`config.mk`:
```
export PLATFORM = asap7
export DESIGN_NAME = wb_arbiter2
export DESIGN_NICKNAME = d
export VERILOG_FILES = /design/src/rtl/wb_arbiter2.sv
export SDC_FILE = /design/constraint.sdc
export NUM_CORES = 1
export LEC_CHECK = 0
export BUFFER_PORTS_ARGS = -buffer_cell BUFx2_ASAP7_75t_R
export CAP_MARGIN = 20
export CORE_AREA = 3 3 29.1 29.3
export CORNER = WC
export CTS_BUF_LIST = BUFx4_ASAP7_75t_R BUFx8_ASAP7_75t_R
export DETAILED_ROUTE_END_ITERATION = 16
export DIE_AREA = 0 0 32.1 32.3
export PLACE_DENSITY = 0.35
export SYNTH_ARGS = -nofsm -noshare
export SYNTH_HDL_FRONTEND = slang
export SYNTH_SLANG_ARGS = --single-unit
export TNS_END_PERCENT = 50
```
`constraint.sdc`:
```
# times in ps, capacitances in fF
create_clock -name clk -period 535 [get_ports clk]
set_clock_uncertainty 15 [all_clocks]
set_input_delay 133.75 -clock clk [delete_from_list [all_inputs] [get_ports clk]]
set_output_delay 133.75 -clock clk [all_outputs]
set_load 2 [all_outputs]
```
`src/rtl/wb_arbiter2.sv`:
```
// wb_arbiter2: round-robin two-master Wishbone B4 classic arbiter with a strobe watchdog.
// The owner keeps the bus for its whole cyc; unanswered strobes end in a bus error.
module wb_arbiter2 #(
   parameter int DATA_WIDTH   = 128,
   parameter int ADDR_WIDTH   = 32,
   parameter int SELECT_WIDTH = DATA_WIDTH/8,
   parameter int TIMEOUT      = 255
) (
   input  logic                    clk,
   input  logic                    rst,
   input  logic [ADDR_WIDTH-1:0]   m0_adr_i,
   input  logic [DATA_WIDTH-1:0]   m0_dat_i,
   output logic [DATA_WIDTH-1:0]   m0_dat_o,
   input  logic                    m0_we_i,
   input  logic [SELECT_WIDTH-1:0] m0_sel_i,
   input  logic                    m0_stb_i,
   input  logic                    m0_cyc_i,
   output logic                    m0_ack_o,
   output logic                    m0_err_o,
   output logic                    m0_rty_o,
   input  logic [ADDR_WIDTH-1:0]   m1_adr_i,
   input  logic [DATA_WIDTH-1:0]   m1_dat_i,
   output logic [DATA_WIDTH-1:0]   m1_dat_o,
   input  logic                    m1_we_i,
   input  logic [SELECT_WIDTH-1:0] m1_sel_i,
   input  logic                    m1_stb_i,
   input  logic                    m1_cyc_i,
   output logic                    m1_ack_o,
   output logic                    m1_err_o,
   output logic                    m1_rty_o,
   output logic [ADDR_WIDTH-1:0]   s_adr_o,
   output logic [DATA_WIDTH-1:0]   s_dat_o,
   output logic                    s_we_o,
   output logic [SELECT_WIDTH-1:0] s_sel_o,
   output logic                    s_stb_o,
   output logic                    s_cyc_o,
   input  logic [DATA_WIDTH-1:0]   s_dat_i,
   input  logic                    s_ack_i,
   input  logic                    s_err_i,
   input  logic                    s_rty_i,
   output logic [1:0]              grant
);
   localparam int CW = TIMEOUT > 0 ? $clog2(TIMEOUT + 1) : 1;
   typedef enum logic [1:0] {IDLE, GRANT0, GRANT1} state_t;
   state_t state, nxt;
   logic last;
   logic [CW-1:0] cnt;
   logic g0, g1, stb_raw, term, hit;
   assign g0 = state == GRANT0;
   assign g1 = state == GRANT1;
   assign grant = {g1, g0};
   // last==1 favours m0 on simultaneous requests from IDLE
   always_comb
      nxt = g0 ? (m0_cyc_i ? GRANT0 : m1_cyc_i ? GRANT1 : IDLE) :
            g1 ? (m1_cyc_i ? GRANT1 : m0_cyc_i ? GRANT0 : IDLE) :
            (m0_cyc_i && (!m1_cyc_i || last)) ? GRANT0 : m1_cyc_i ? GRANT1 : IDLE;
   assign stb_raw = (g0 & m0_stb_i & m0_cyc_i) | (g1 & m1_stb_i & m1_cyc_i);
   assign term    = s_ack_i | s_err_i | s_rty_i;
   // a slave answer in the expiry cycle wins over the watchdog
   assign hit     = (TIMEOUT > 0) && stb_raw && !term && cnt == CW'(TIMEOUT);
   always_ff @(posedge clk or negedge rst) begin
      if (!rst) begin
         state <= IDLE;
         last  <= 1'b1;
         cnt   <= '0;
      end else begin
         state <= nxt;
         if (nxt != IDLE) last <= nxt == GRANT1;
         cnt   <= (TIMEOUT == 0 || !stb_raw || term || hit || nxt != state) ? '0 : cnt + 1'b1;
      end
   end
   assign s_adr_o  = g0 ? m0_adr_i : g1 ? m1_adr_i : '0;
   assign s_dat_o  = g0 ? m0_dat_i : g1 ? m1_dat_i : '0;
   assign s_we_o   = (g0 & m0_we_i) | (g1 & m1_we_i);
   assign s_sel_o  = g0 ? m0_sel_i : g1 ? m1_sel_i : '0;
   assign s_cyc_o  = (g0 & m0_cyc_i) | (g1 & m1_cyc_i);
   assign s_stb_o  = stb_raw & ~hit;
   assign m0_dat_o = s_dat_i;
   assign m1_dat_o = s_dat_i;
   assign m0_ack_o = g0 & s_ack_i;
   assign m0_err_o = g0 & (s_err_i | hit);
   assign m0_rty_o = g0 & s_rty_i;
   assign m1_ack_o = g1 & s_ack_i;
   assign m1_err_o = g1 & (s_err_i | hit);
   assign m1_rty_o = g1 & s_rty_i;
endmodule

```
## Word-level counts from Yosys, hierarchy flattened

Cells that the tools add are included.

- Flip-flop bits (word level): 11
- Input bits: 491
- Output and inout bits: 443

- Add/sub/neg operators: 1
- Eq/ne operators: 5
- Mux-type cells: 14
- Bitwise gates (word level): 22
- Reduce and logical (&&, ||, !) cells: 11

Operators with widths:

| kind | number |
|---|---|
| $mux W128 | 2 |
| $mux W32 | 2 |
| $mux W16 | 2 |
| $and A1 B1 Y1 | 15 |
| $mux W2 | 6 |
| $add A8 B1 Y8 const B | 1 |
| $eq A8 B8 Y1 const B | 1 |
| $mux W8 | 1 |
| $or A1 B1 Y1 | 6 |
| $eq A2 B2 Y1 const B | 2 |
| $logic_or A1 B1 Y1 | 4 |
| $logic_and A1 B1 Y1 | 3 |
| $logic_not A1 Y1 | 3 |
| $eq A2 B1 Y1 const B | 1 |
| $ne A2 B2 Y1 | 1 |
| $reduce_bool A2 Y1 | 1 |
| $mux W1 | 1 |
| $not A1 Y1 | 1 |

## Depth between registers and ports, before layout

Gate-level depths: netlist of the first run.

- Depth after elaboration: 9
- Depth in mapped cells: 5

## Worst setup path before layout of the first run

OpenSTA, ideal clock, no wires.

- Path type: flip-flop to output port
- From: reg state[1]
- To: out s_dat_o[100]
- Data arrival time: 331.5 ps
- Required time: 386.2 ps
- Slack: 54.8 ps
- Cell stages (with the launch flop): 6
- Buffers on the path: 2
- Cell sequence: DFFASRHQNx1 INVx1 AND2x4 BUFx3 BUFx2 AO22x2

- Word-level cells in the longest chain between the ends: 3
- Elaborated cells between the ends (all ways): 4

Ends and longest elaborated chain:

| item | line | RTL |
|---|---|---|
| start: declaration | 45 | `state_t state, nxt;` |
| start signal: assignment | 67 | `state <= nxt;` |
| $eq A2 B2 Y1 | 50 | `assign g1 = state == GRANT1;` |
| $mux W128 | 73 | `assign s_dat_o = g0 ? m0_dat_i : g1 ? m1_dat_i : '0;` |
| $mux W128 * | 73 |  |
| end: declaration | 32 | `output logic [DATA_WIDTH-1:0] s_dat_o,` |

Mark *: on every way between the ends. The rest lies on a longest branch, timed or not.

## Worst setup path in the final report of the first run

- From: reg state[1]
- To: out m0_err_o

- Word-level cells in the longest chain between the ends: 8
- Elaborated cells between the ends (all ways): 11

Ends and longest elaborated chain:

| item | line | RTL |
|---|---|---|
| $eq A2 B1 Y1 or $eq A2 B2 Y1 (tied branches) | 49, 50 |  |
| $and A1 B1 Y1 (2 in series) | 57 | `assign stb_raw = (g0 & m0_stb_i & m0_cyc_i) \| (g1 & m1_stb_i & m1_cyc_i);` |
| $or A1 B1 Y1 | 57 |  |
| $logic_and A1 B1 Y1 (2 in series) | 60 | `assign hit = (TIMEOUT > 0) && stb_raw && !term && cnt == CW'(TIMEOUT);` |
| $or A1 B1 Y1 | 81 | `assign m0_err_o = g0 & (s_err_i \| hit);` |
| $and A1 B1 Y1 * | 81 |  |
| end: declaration | 19 | `output logic m0_err_o,` |

Marked as above.

==> results of run 1 <==
## worst register-to-register path, stage by stage (launching register included)
cell,delay [ps]
DFFASRHQNx1,96
BUFx3,45
INVx5,20
BUFx6f,28
AO32x1,50
BUFx2,40
AND3x2,52
AND3x2,45
## cell usage in the layout (no fill, tap or decap), types with 4 or more instances in the layout
master and count:
AND2x2 4, DFFASRHQNx1 11, TIEHIx1 11, BUFx8 4
AND2x4 6, OR3x1 4, BUFx3 23, BUFx12f 25
BUFx6f 125, AO22x2 141, BUFx2 420, AND3x1 10
AO22x1 36
## report_power, final
group          leakage, uW  switching (uW)  internal, uW
Clock               0.0116            6.78          17.4
Sequential          0.0214           0.320          12.2
Combinational         1.61            88.4           132
## final timing paths
kind	endpoint	slack, ps
max in group asynchronous	last	389
min reg2reg	cnt[4]	87
max reg2reg	cnt[2]	114
min	cnt[7]	64
max	m0_err_o	-19
min in group clk	cnt[4]	87
## stage by stage
stage	instances	util	hold slack (ps)
floorplan	547	-	75.91
global placement	1066	0.1247	88.12
detailed placement	1066	0.1247	87.48
CTS	1088	0.1383	65.06
global route	1095	0.1506	64.72
finish	1095	0.1506	63.99
## layer usage
layer / global-route usage / part of all wire / up-vias
M6: 0.02420 / 0.039 / 12
M7: 0 / 0.00017 / -
M3: 0.08111 / 0.30 / 714
M1: - / - / 2321
M4: 0.06701 / 0.21 / 471
M5: 0.05858 / 0.17 / 250
M2: 0.09603 / 0.28 / 3272
## state kept, by name, summed over array words and instances (netlist names)
name / count
state: 2
last: 1
cnt: 8
## final cells by class
cell class | count | share of cell area
tie cells | 11 | 0.004736
well taps | 241 | 0.06917
inverters | 4 | 0.002440
multi-input cells | 227 | 0.3032
flip-flops and latches | 11 | 0.04104
clock buffers | 4 | 0.006171
repair buffers | 597 | 0.5732
## logic make-up after synthesis
logic type	synth area share
adders and majority gates	0.002349
other	0.0007831
DFF	0.07465
AOI/OAI and AO/OA	0.4618
and+or+nand+nor	0.06108
buffers and inverters	0.3936
xor gates and xnor gates	0.005743
## repair_timing
action | in CTS | in global routing
setup buffers | 4 | 3
cloned | 14 | 5
resized for setup | 185 | 212
endpoints found under the setup margin | 164 | 168
pin swaps | 23 | 32
==> impl_metrics.ini, run 1 <==
[detailed_routing]
via_per_inst = 6.429
route.detailed.drc = 0
drt_iter0_markers = 86
antenna_violating_nets_post_route = 0
route.m4.wl_um = 1216
via_count = 7040
first_pass_iters = 3
routedWlPerCell_um = 5.332
postRouteWirelength_um = 5838
wl_m2_um = 1641
m3WireLength_um = 1733

[setup_path]
worstPathRequired_ps = 386
timing.setup.critical_path_class = flop to primary output
timing.critical_path.slowest_cell_delay_ps = 96
cp.buffers_inverters = 3
slowest_stage = DFFASRHQNx1
crit_startpoint = state[1]
cell_chain_of_the_critical_path = BUFx3 > BUFx6f > AND2x4 > AO32x1 > AO31x2 > AND2x4 > BUFx6f
reg2reg_from = state[1]
worst-path-max-fanout = 3
worst_path_dominant_cell_family = buffers and inverters
path_depth = 7
setup.worst_path.end_class = primary output
cp_data_arrival_time_ps = 406
r2r.worst_path.cells = 7
critPathLaunchType = flop

[clocking]
max-clock-path-buffers = 2
cts_inserted_buffers = 3
tritoncts_clock_tree = built
clock_latency_ps = 60
cts_root_buffer = BUFx8
cts_num_sinks = 11
path_clk_slew_ps = 17
htree_levels = 1
ctsHoldBuffers = 0

[floorplanning]
placementRows = 96
floorplan.io_pins = 934
floorplan.initialDensity = 0.08279
dieHeight_um = 32.30
dieWidth_um = 32.10
die_area_um2 = 1037
design.core.area_um2 = 674.6

[finish]
fill_cells = 2744
antenna_cells = 0
multi_input_comb_area_um2 = 30.81
nNetsFinal = 1346
regArea_um2 = 4.170
areaGrowthSynthToFinish_pct = 81.88
fin_area_um2 = 101.6
layout-drive-gt1-share = 0.8993

[sta]
finalSetupViolations = 71
grt_setup_unrepaired = true
maxSlewHeadroom = 0.7251
final_hold_viol_count = 0
min_period_over_period = 1.036
setup_total_negative_slack_ps = -444.4
final-max-slew-violation-count = 0
finalWorstPathRequiredPeriod_ps = 554.4
worst_pin_slew_ps = 87.98
fmaxAchievable_ghz = 1.804
setup_slack_ps = -19.43

[yosys]
synth_cell_types = 26
synth_largest_area_cell = BUFx2
synth_flop_cell = DFFASRHQNx1
synth_seq_cells = 11
ys_top_cells_by_area = BUFx2 38%, AO22x2 28%, AO22x1 16%
ys_top_cells_by_count = 290 x BUFx2, 108 x AO22x2, 69 x AO22x1, 11 x DFFASRHQNx1, 10 x AND3x1
synth_seq_area_share = 0.07465
synth_area_per_cell_um2 = 0.1040
synth.most_common_cell = BUFx2
synth_top_area_frac = 0.3785
yosys_warnings = 1
syn_inst = 537
async_s_r_ff_share_synth = 1.000
synth_area_um2 = 55.86

[run_status]
status = finished, violations left
failed_checks = setup timing

[run]
maxCapViolCount = 0

[pwr]
worst_ir_drop_vdd_mv = 0.7428
post-layout-total-power_uw = 259.2
leakagePower_uw = 1.641
power_density_nw_per_um2 = 2551

[place]
detailed_place.area_um2 = 84.13
placement.setup.worst_slack_ps = 15.32
portBuffers = 549
place_hpwl_um = 5120
routabilityCongestion = 0.5610

[grt]
grt_first_pass_wirelength_um = 7035
grt_start_max_net_pins = 41
globalRouteTotalUtil = 0.06172
first_global_vias = 6800
globalRoute.totalOverflow = 0

[min_path]
timing.hold.worst.class = input pin to async pin
Power figures use the tool's default switching activity.
==> inputs of run 2 (changes only) <==
--- a/config.mk
+++ b/config.mk
@@ -12,6 +12,7 @@
 export CTS_BUF_LIST = BUFx4_ASAP7_75t_R BUFx8_ASAP7_75t_R
 export DETAILED_ROUTE_END_ITERATION = 16
 export DIE_AREA = 0 0 32.1 32.3
+export MAX_ROUTING_LAYER = M5
 export PLACE_DENSITY = 0.35
 export SYNTH_ARGS = -nofsm -noshare
 export SYNTH_HDL_FRONTEND = slang
==> run 2 against run 1 <==
Hold slack worse by 0.95 ps. Global-route usage up 1.3 points. Worst setup slack worse by 2.4 ps. Non-clock buffer count up 10. Utilization down 0.36 points. The flow still finishes with violations (setup timing). Routed wire length down 4.7%. Critical endpoint is now s_adr_o[16]. Cell area down 2.4%. Maximum frequency down 0.43%. Largest power group unchanged. Total power down 4.5%. Critical path depth down 2. Cell count up 0.64%.
==> impl_metrics.ini, run 2 (synthesis results as in run 1) <==
[place]
numPlacedInstances = 1076
portBuffers = 549
detailed_place.area_um2 = 85.18
routabilityCongestion = 0.5970
place_hpwl_um = 5010

[sta]
worst_pin_slew_ps = 105.5
finalWorstPathRequiredPeriod_ps = 556.8
setup_slack_ps = -21.81
final_hold_viol_count = 0
maxSlewHeadroom = 0.6702
min_period_over_period = 1.041
grt_setup_unrepaired = true
finalSetupViolations = 159
final-max-slew-violation-count = 0
fmaxAchievable_ghz = 1.796

[grt]
globalRoute.totalOverflow = 0
grt_first_pass_wirelength_um = 6640
first_global_vias = 6838
globalRouteTotalUtil = 0.07501
grt_start_max_net_pins = 30

[run_status]
status = finished, violations left
failed_checks = setup timing

[finish]
reg_top3 = cnt (8), state (2), last (1)
fin_area_um2 = 99.16
nNetsFinal = 1353
largest_register_ff_count = 8
layout-drive-gt1-share = 0.8699
antenna_cells = 0
areaGrowthSynthToFinish_pct = 77.53
layout_commonest_cell = BUFx2
final_util = 0.1470
top_library_cells_by_usage_in_the_layout_fill_and_taps_aside = 469 x BUFx2, 117 x AO22x2, 101 x BUFx6f, 60 x AO22x1, 26 x BUFx12f
max_flop_register = cnt
final_non_filler_cells = 1102

[detailed_routing]
wl_m2_um = 1627
antenna_violating_nets_post_route = 0
drt_iter0_markers = 122
postRouteWirelength_um = 5564
route.detailed.drc = 0
via_count = 6985
routedWlPerCell_um = 5.049
m3WireLength_um = 1767
first_pass_iters = 4
route.m4.wl_um = 1337
via_per_inst = 6.338

[setup_path]
worst-path-max-fanout = 15
timing.critical_path.slowest_cell_delay_ps = 102
cp_data_arrival_time_ps = 408
worstPathRequired_ps = 386
path_common_cell = BUFx2
cell_chain_of_the_critical_path = INVx1 > AND2x6 > BUFx2 > AO22x1 > BUFx2
timing.setup.critical_path_class = flop to primary output
regToRegSetupSlack_ps = 117
slowest_stage = DFFASRHQNx1
critPathLaunchType = flop
setup.worst_path.end_class = primary output

[pwr]
leakagePower_uw = 1.535
power_density_nw_per_um2 = 2497
worst_ir_drop_vdd_mv = 0.8911

[floorplanning]
dieWidth_um = 32.10
placementRows = 96
design.core.area_um2 = 674.6
dieHeight_um = 32.30
die_area_um2 = 1037
floorplan.io_pins = 934
floorplan.initialDensity = 0.08279

[clocking]
cts_root_buffer = BUFx8
ctsHoldBuffers = 0
path_clk_slew_ps = 17
max-clock-path-buffers = 2
htree_levels = 1
cts_inserted_buffers = 3
cts_num_sinks = 11
tritoncts_clock_tree = built
clock_latency_ps = 60

[min_path]
timing.hold.worst.class = input pin to async pin

[run]
maxCapViolCount = 0
run 2: changes by cell type in the layout (fill, tap and decap cells not counted), sizes merged:
| cell | before | now |
|---|---|---|
| BUF | 601 | 611 |
| AND2 | 12 | 9 |
run 2: critical path: cells and delay by family (launching register included):
family                 cells  cell delay (ps)
and+or+nand+nor            1               51
DFF                        1              102
AOI/OAI and AO/OA          1               62
buffers and inverters      3              130
run 2: layout make-up:
| class | instances | area (um2) |
|---|---|---|
| repair buffers | 607 | 56.83 |
| well taps | 241 | 7.028 |
| clock buffers | 4 | 0.6269 |
| inverters | 4 | 0.1750 |
| flip-flops and latches | 11 | 4.170 |
| fillers | 2727 | 575.5 |
| tie cells | 11 | 0.4811 |
| multi-input cells | 224 | 29.85 |
run 2: timing repair:
action | CTS | global route
pin swaps | 19 | 49
gates cloned | 5 | 10
endpoints found under the setup margin | 145 | 165
setup buffers | 2 | 5
resized for setup | 177 | 114
run 2: worst paths after layout:
path                            depth (start not counted)      from          end
max in group asynchronous                               1       rst         last
worst min-delay path                                    1       rst       cnt[7]
worst max-delay path                                    5  state[1]  s_adr_o[16]
worst min register to register                          2    cnt[4]       cnt[4]
min in group clk                                        2    cnt[4]       cnt[4]
worst max register to register                          7  state[0]       cnt[2]
run 2: per-stage QoR:
step | TNS [ps] | hold slack, ps | total power, uW | setup slack [ps]
finish | -1402 | 63.04 | 247.6 | -21.81
global route | -4635 | 63.93 | 261.0 | -36.75
CTS | -1747 | 63.91 | 232.0 | -20.97
detailed placement | 0 | 87.32 | 181.0 | 24.17
global placement | 0 | 88.10 | 181.4 | 23.33
floorplan | 0 | 75.91 | 123.7 | 54.75
run 2: per-layer routing:
layer | share of wire | GRT usage | vias up
M7 | 0 | - | -
M6 | 0 | - | 0
M5 | 0.15 | 0.04645 | 0
M4 | 0.24 | 0.07693 | 687
M3 | 0.32 | 0.08207 | 748
M2 | 0.29 | 0.08975 | 3218
M1 | - | - | 2332
run 2: where the power goes:
| part | switching, uW | internal, uW | total, uW | leakage [uW] |
|---|---|---|---|---|
| sequential | 0.286 | 12.2 | 12.5 | 0.0214 |
| combinational | 85.4 | 124 | 211 | 1.50 |
| clock | 6.78 | 17.4 | 24.2 | 0.0116 |
| total | 92.4 | 154 | 248 | 1.53 |
==> inputs of run 3 (changes only) <==
--- a/config.mk
+++ b/config.mk
@@ -5,13 +5,14 @@
 export SDC_FILE = /design/constraint.sdc
 export NUM_CORES = 1
 export LEC_CHECK = 0
+export ABC_AREA = 1
 export BUFFER_PORTS_ARGS = -buffer_cell BUFx2_ASAP7_75t_R
 export CAP_MARGIN = 20
-export CORE_AREA = 3 3 29.1 29.3
+export CORE_AREA = 3 3 28.9 29.1
 export CORNER = WC
 export CTS_BUF_LIST = BUFx4_ASAP7_75t_R BUFx8_ASAP7_75t_R
 export DETAILED_ROUTE_END_ITERATION = 16
-export DIE_AREA = 0 0 32.1 32.3
+export DIE_AREA = 0 0 31.9 32.1
 export MAX_ROUTING_LAYER = M5
 export PLACE_DENSITY = 0.35
 export SYNTH_ARGS = -nofsm -noshare
==> run 3 against run 2 <==
The flow still finishes with violations (setup timing). First-iteration DRC count rose by 4.9%. Register-to-register slack lost 3 ps. Die area shrank 1.2%. Total power up 33%. Count of clock-buffer cells in the layout decreased by 1. Non-clock buffer count fell by 1. Sequential power is 5% higher. Critical path type unchanged. Largest power group unchanged. Highest routed layer unchanged.
==> impl_metrics.ini, run 3 <==
[yosys]
synth_cell_types = 20
synth_seq_area_share = 0.07619
synth_seq_cells = 11
synth_area_per_cell_um2 = 0.1006
ys_top_cells_by_area = AO22x1 42%, BUFx2 39%, DFFASRHQNx1 7.6%
synth_flop_cell = DFFASRHQNx1
syn_inst = 544
async_s_r_ff_share_synth = 1.000
synth_top_area_frac = 0.4243
synth_area_um2 = 54.73
synth_largest_area_cell = AO22x1
yosys_warnings = 1
synth.most_common_cell = BUFx2
ys_top_cells_by_count = 296 x BUFx2, 177 x AO22x1, 12 x NOR2x1, 11 x DFFASRHQNx1, 9 x INVx1

[detailed_routing]
antenna_violating_nets_post_route = 0
via_count = 7359
drt_iter0_markers = 128
route.m4.wl_um = 1643
via_per_inst = 6.654
postRouteWirelength_um = 6696
first_pass_iters = 4
m3WireLength_um = 2266
route.detailed.drc = 0
wl_m2_um = 2035
routedWlPerCell_um = 6.054

[place]
place_hpwl_um = 5772
routabilityCongestion = 0.6343
portBuffers = 549

[clocking]
cts_root_buffer = BUFx8
tritoncts_clock_tree = built
htree_levels = 1
cts_num_sinks = 11
ctsHoldBuffers = 0
cts_inserted_buffers = 3
clock_latency_ps = 61
max-clock-path-buffers = 2
path_clk_slew_ps = 19

[sta]
final-max-slew-violation-count = 0
finalSetupViolations = 155
worst_pin_slew_ps = 132.4
finalWorstPathRequiredPeriod_ps = 557.2
setup_slack_ps = -22.23
setup_total_negative_slack_ps = -1599
min_period_over_period = 1.042
maxSlewHeadroom = 0.5864
final_hold_viol_count = 0
grt_setup_unrepaired = true
fmaxAchievable_ghz = 1.795

[setup_path]
path_depth = 7
worst-path-max-fanout = 14
cp.buffers_inverters = 5
critPathLaunchType = flop
worstPathRequired_ps = 386
cell_chain_of_the_critical_path = BUFx3 > NOR2x2 > BUFx6f > BUFx16f > BUFx12f > AO22x1 > BUFx3
slowest_stage = DFFASRHQNx1
r2r.worst_path.cells = 8
timing.setup.critical_path_class = flop to primary output
cp_data_arrival_time_ps = 408
timing.critical_path.slowest_cell_delay_ps = 98
worst_path_dominant_cell_family = buffers and inverters
path_common_cell = BUFx3
setup.worst_path.end_class = primary output

[run_status]
failed_checks = setup timing
status = finished, violations left

[finish]
nNetsFinal = 1360
reg_top3 = cnt (8), state (2), last (1)
layout_commonest_cell = BUFx2
top_library_cells_by_usage_in_the_layout_fill_and_taps_aside = 414 x BUFx2, 131 x AO22x2, 124 x BUFx6f, 46 x AO22x1, 41 x BUFx3
max_flop_register = cnt
largest_register_ff_count = 8
areaGrowthSynthToFinish_pct = 85.70
antenna_cells = 0
layout-drive-gt1-share = 0.8675

[pwr]
power_density_nw_per_um2 = 3228
leakagePower_uw = 1.603
worst_ir_drop_vdd_mv = 0.7918
post-layout-total-power_uw = 328.1

[grt]
grt_start_max_net_pins = 29
globalRouteTotalUtil = 0.09277
grt_first_pass_wirelength_um = 7862
globalRoute.totalOverflow = 0
first_global_vias = 6955

[run]
maxCapViolCount = 0

[floorplanning]
dieHeight_um = 32.10
floorplan.initialDensity = 0.08250
dieWidth_um = 31.90
die_area_um2 = 1024
placementRows = 95
design.core.area_um2 = 663.5
floorplan.io_pins = 934

[min_path]
timing.hold.worst.class = input pin to async pin
run 3: path summary, 6_finish.rpt:
check / startpoint / to / slack, ps
max: state[0] / s_dat_o[56] / -22
min: rst / cnt[3] / 62
max reg2reg: state[0] / cnt[1] / 114
min reg2reg: cnt[4] / cnt[4] / 97
max in group asynchronous: rst / last / 391
min in group clk: cnt[4] / cnt[4] / 97
run 3: timing repair:
item / 4_1_cts / 5_1_grt
pin swaps: 21 / 43
setup buffers: 19 / 4
gates cloned: 10 / 8
endpoints found under the setup margin: 182 / 180
resized for setup: 272 / 212
run 3: per-stage QoR:
stage | utilization | area [um2] | instances | hold slack [ps] | worst slack [ps]
detailed placement | 0.1244 | 82.55 | 1065 | 95.15 | -17.62
floorplan | - | 55.17 | 554 | 75.91 | 58.50
CTS | 0.1422 | 94.33 | 1098 | 63.39 | -26.76
finish | 0.1532 | 101.6 | 1106 | 61.53 | -22.23
global placement | 0.1244 | 82.55 | 1065 | 94.06 | -13.59
global route | 0.1532 | 101.6 | 1106 | 64.16 | -36.66
run 3: final cells by class:
cell class,count,area [um2]
clock buffers,3,0.5249
clock inverters,1,0.05832
fillers,2798,561.8
inverters,11,0.5103
multi-input cells,225,30.60
flip-flops and latches,11,4.170
well taps,238,6.940
tie cells,11,0.4811
repair buffers,606,58.35
run 3: cell families (layout without fill, tap and decap cells):
logic type,Yosys count,count (layout),synth area share
compound gates,186,186,0.4430
xor+xnor,5,5,0.01465
simple gates,34,34,0.06180
buf+inv,307,621,0.4036
flops,11,11,0.07619
other cells,1,11,0.0007991
run 3: metal layers:
metal  share of wire  track usage
M7                 0            -
M6                 0            -
M5              0.11      0.04253
M4              0.25      0.09201
M3              0.34       0.1076
M2              0.30       0.1202
run 3: power breakdown:
group | switching (uW) | internal [uW]
Sequential | 0.552 | 12.5
Clock | 7.76 | 15.2
Combinational | 123 | 167
Total | 132 | 195
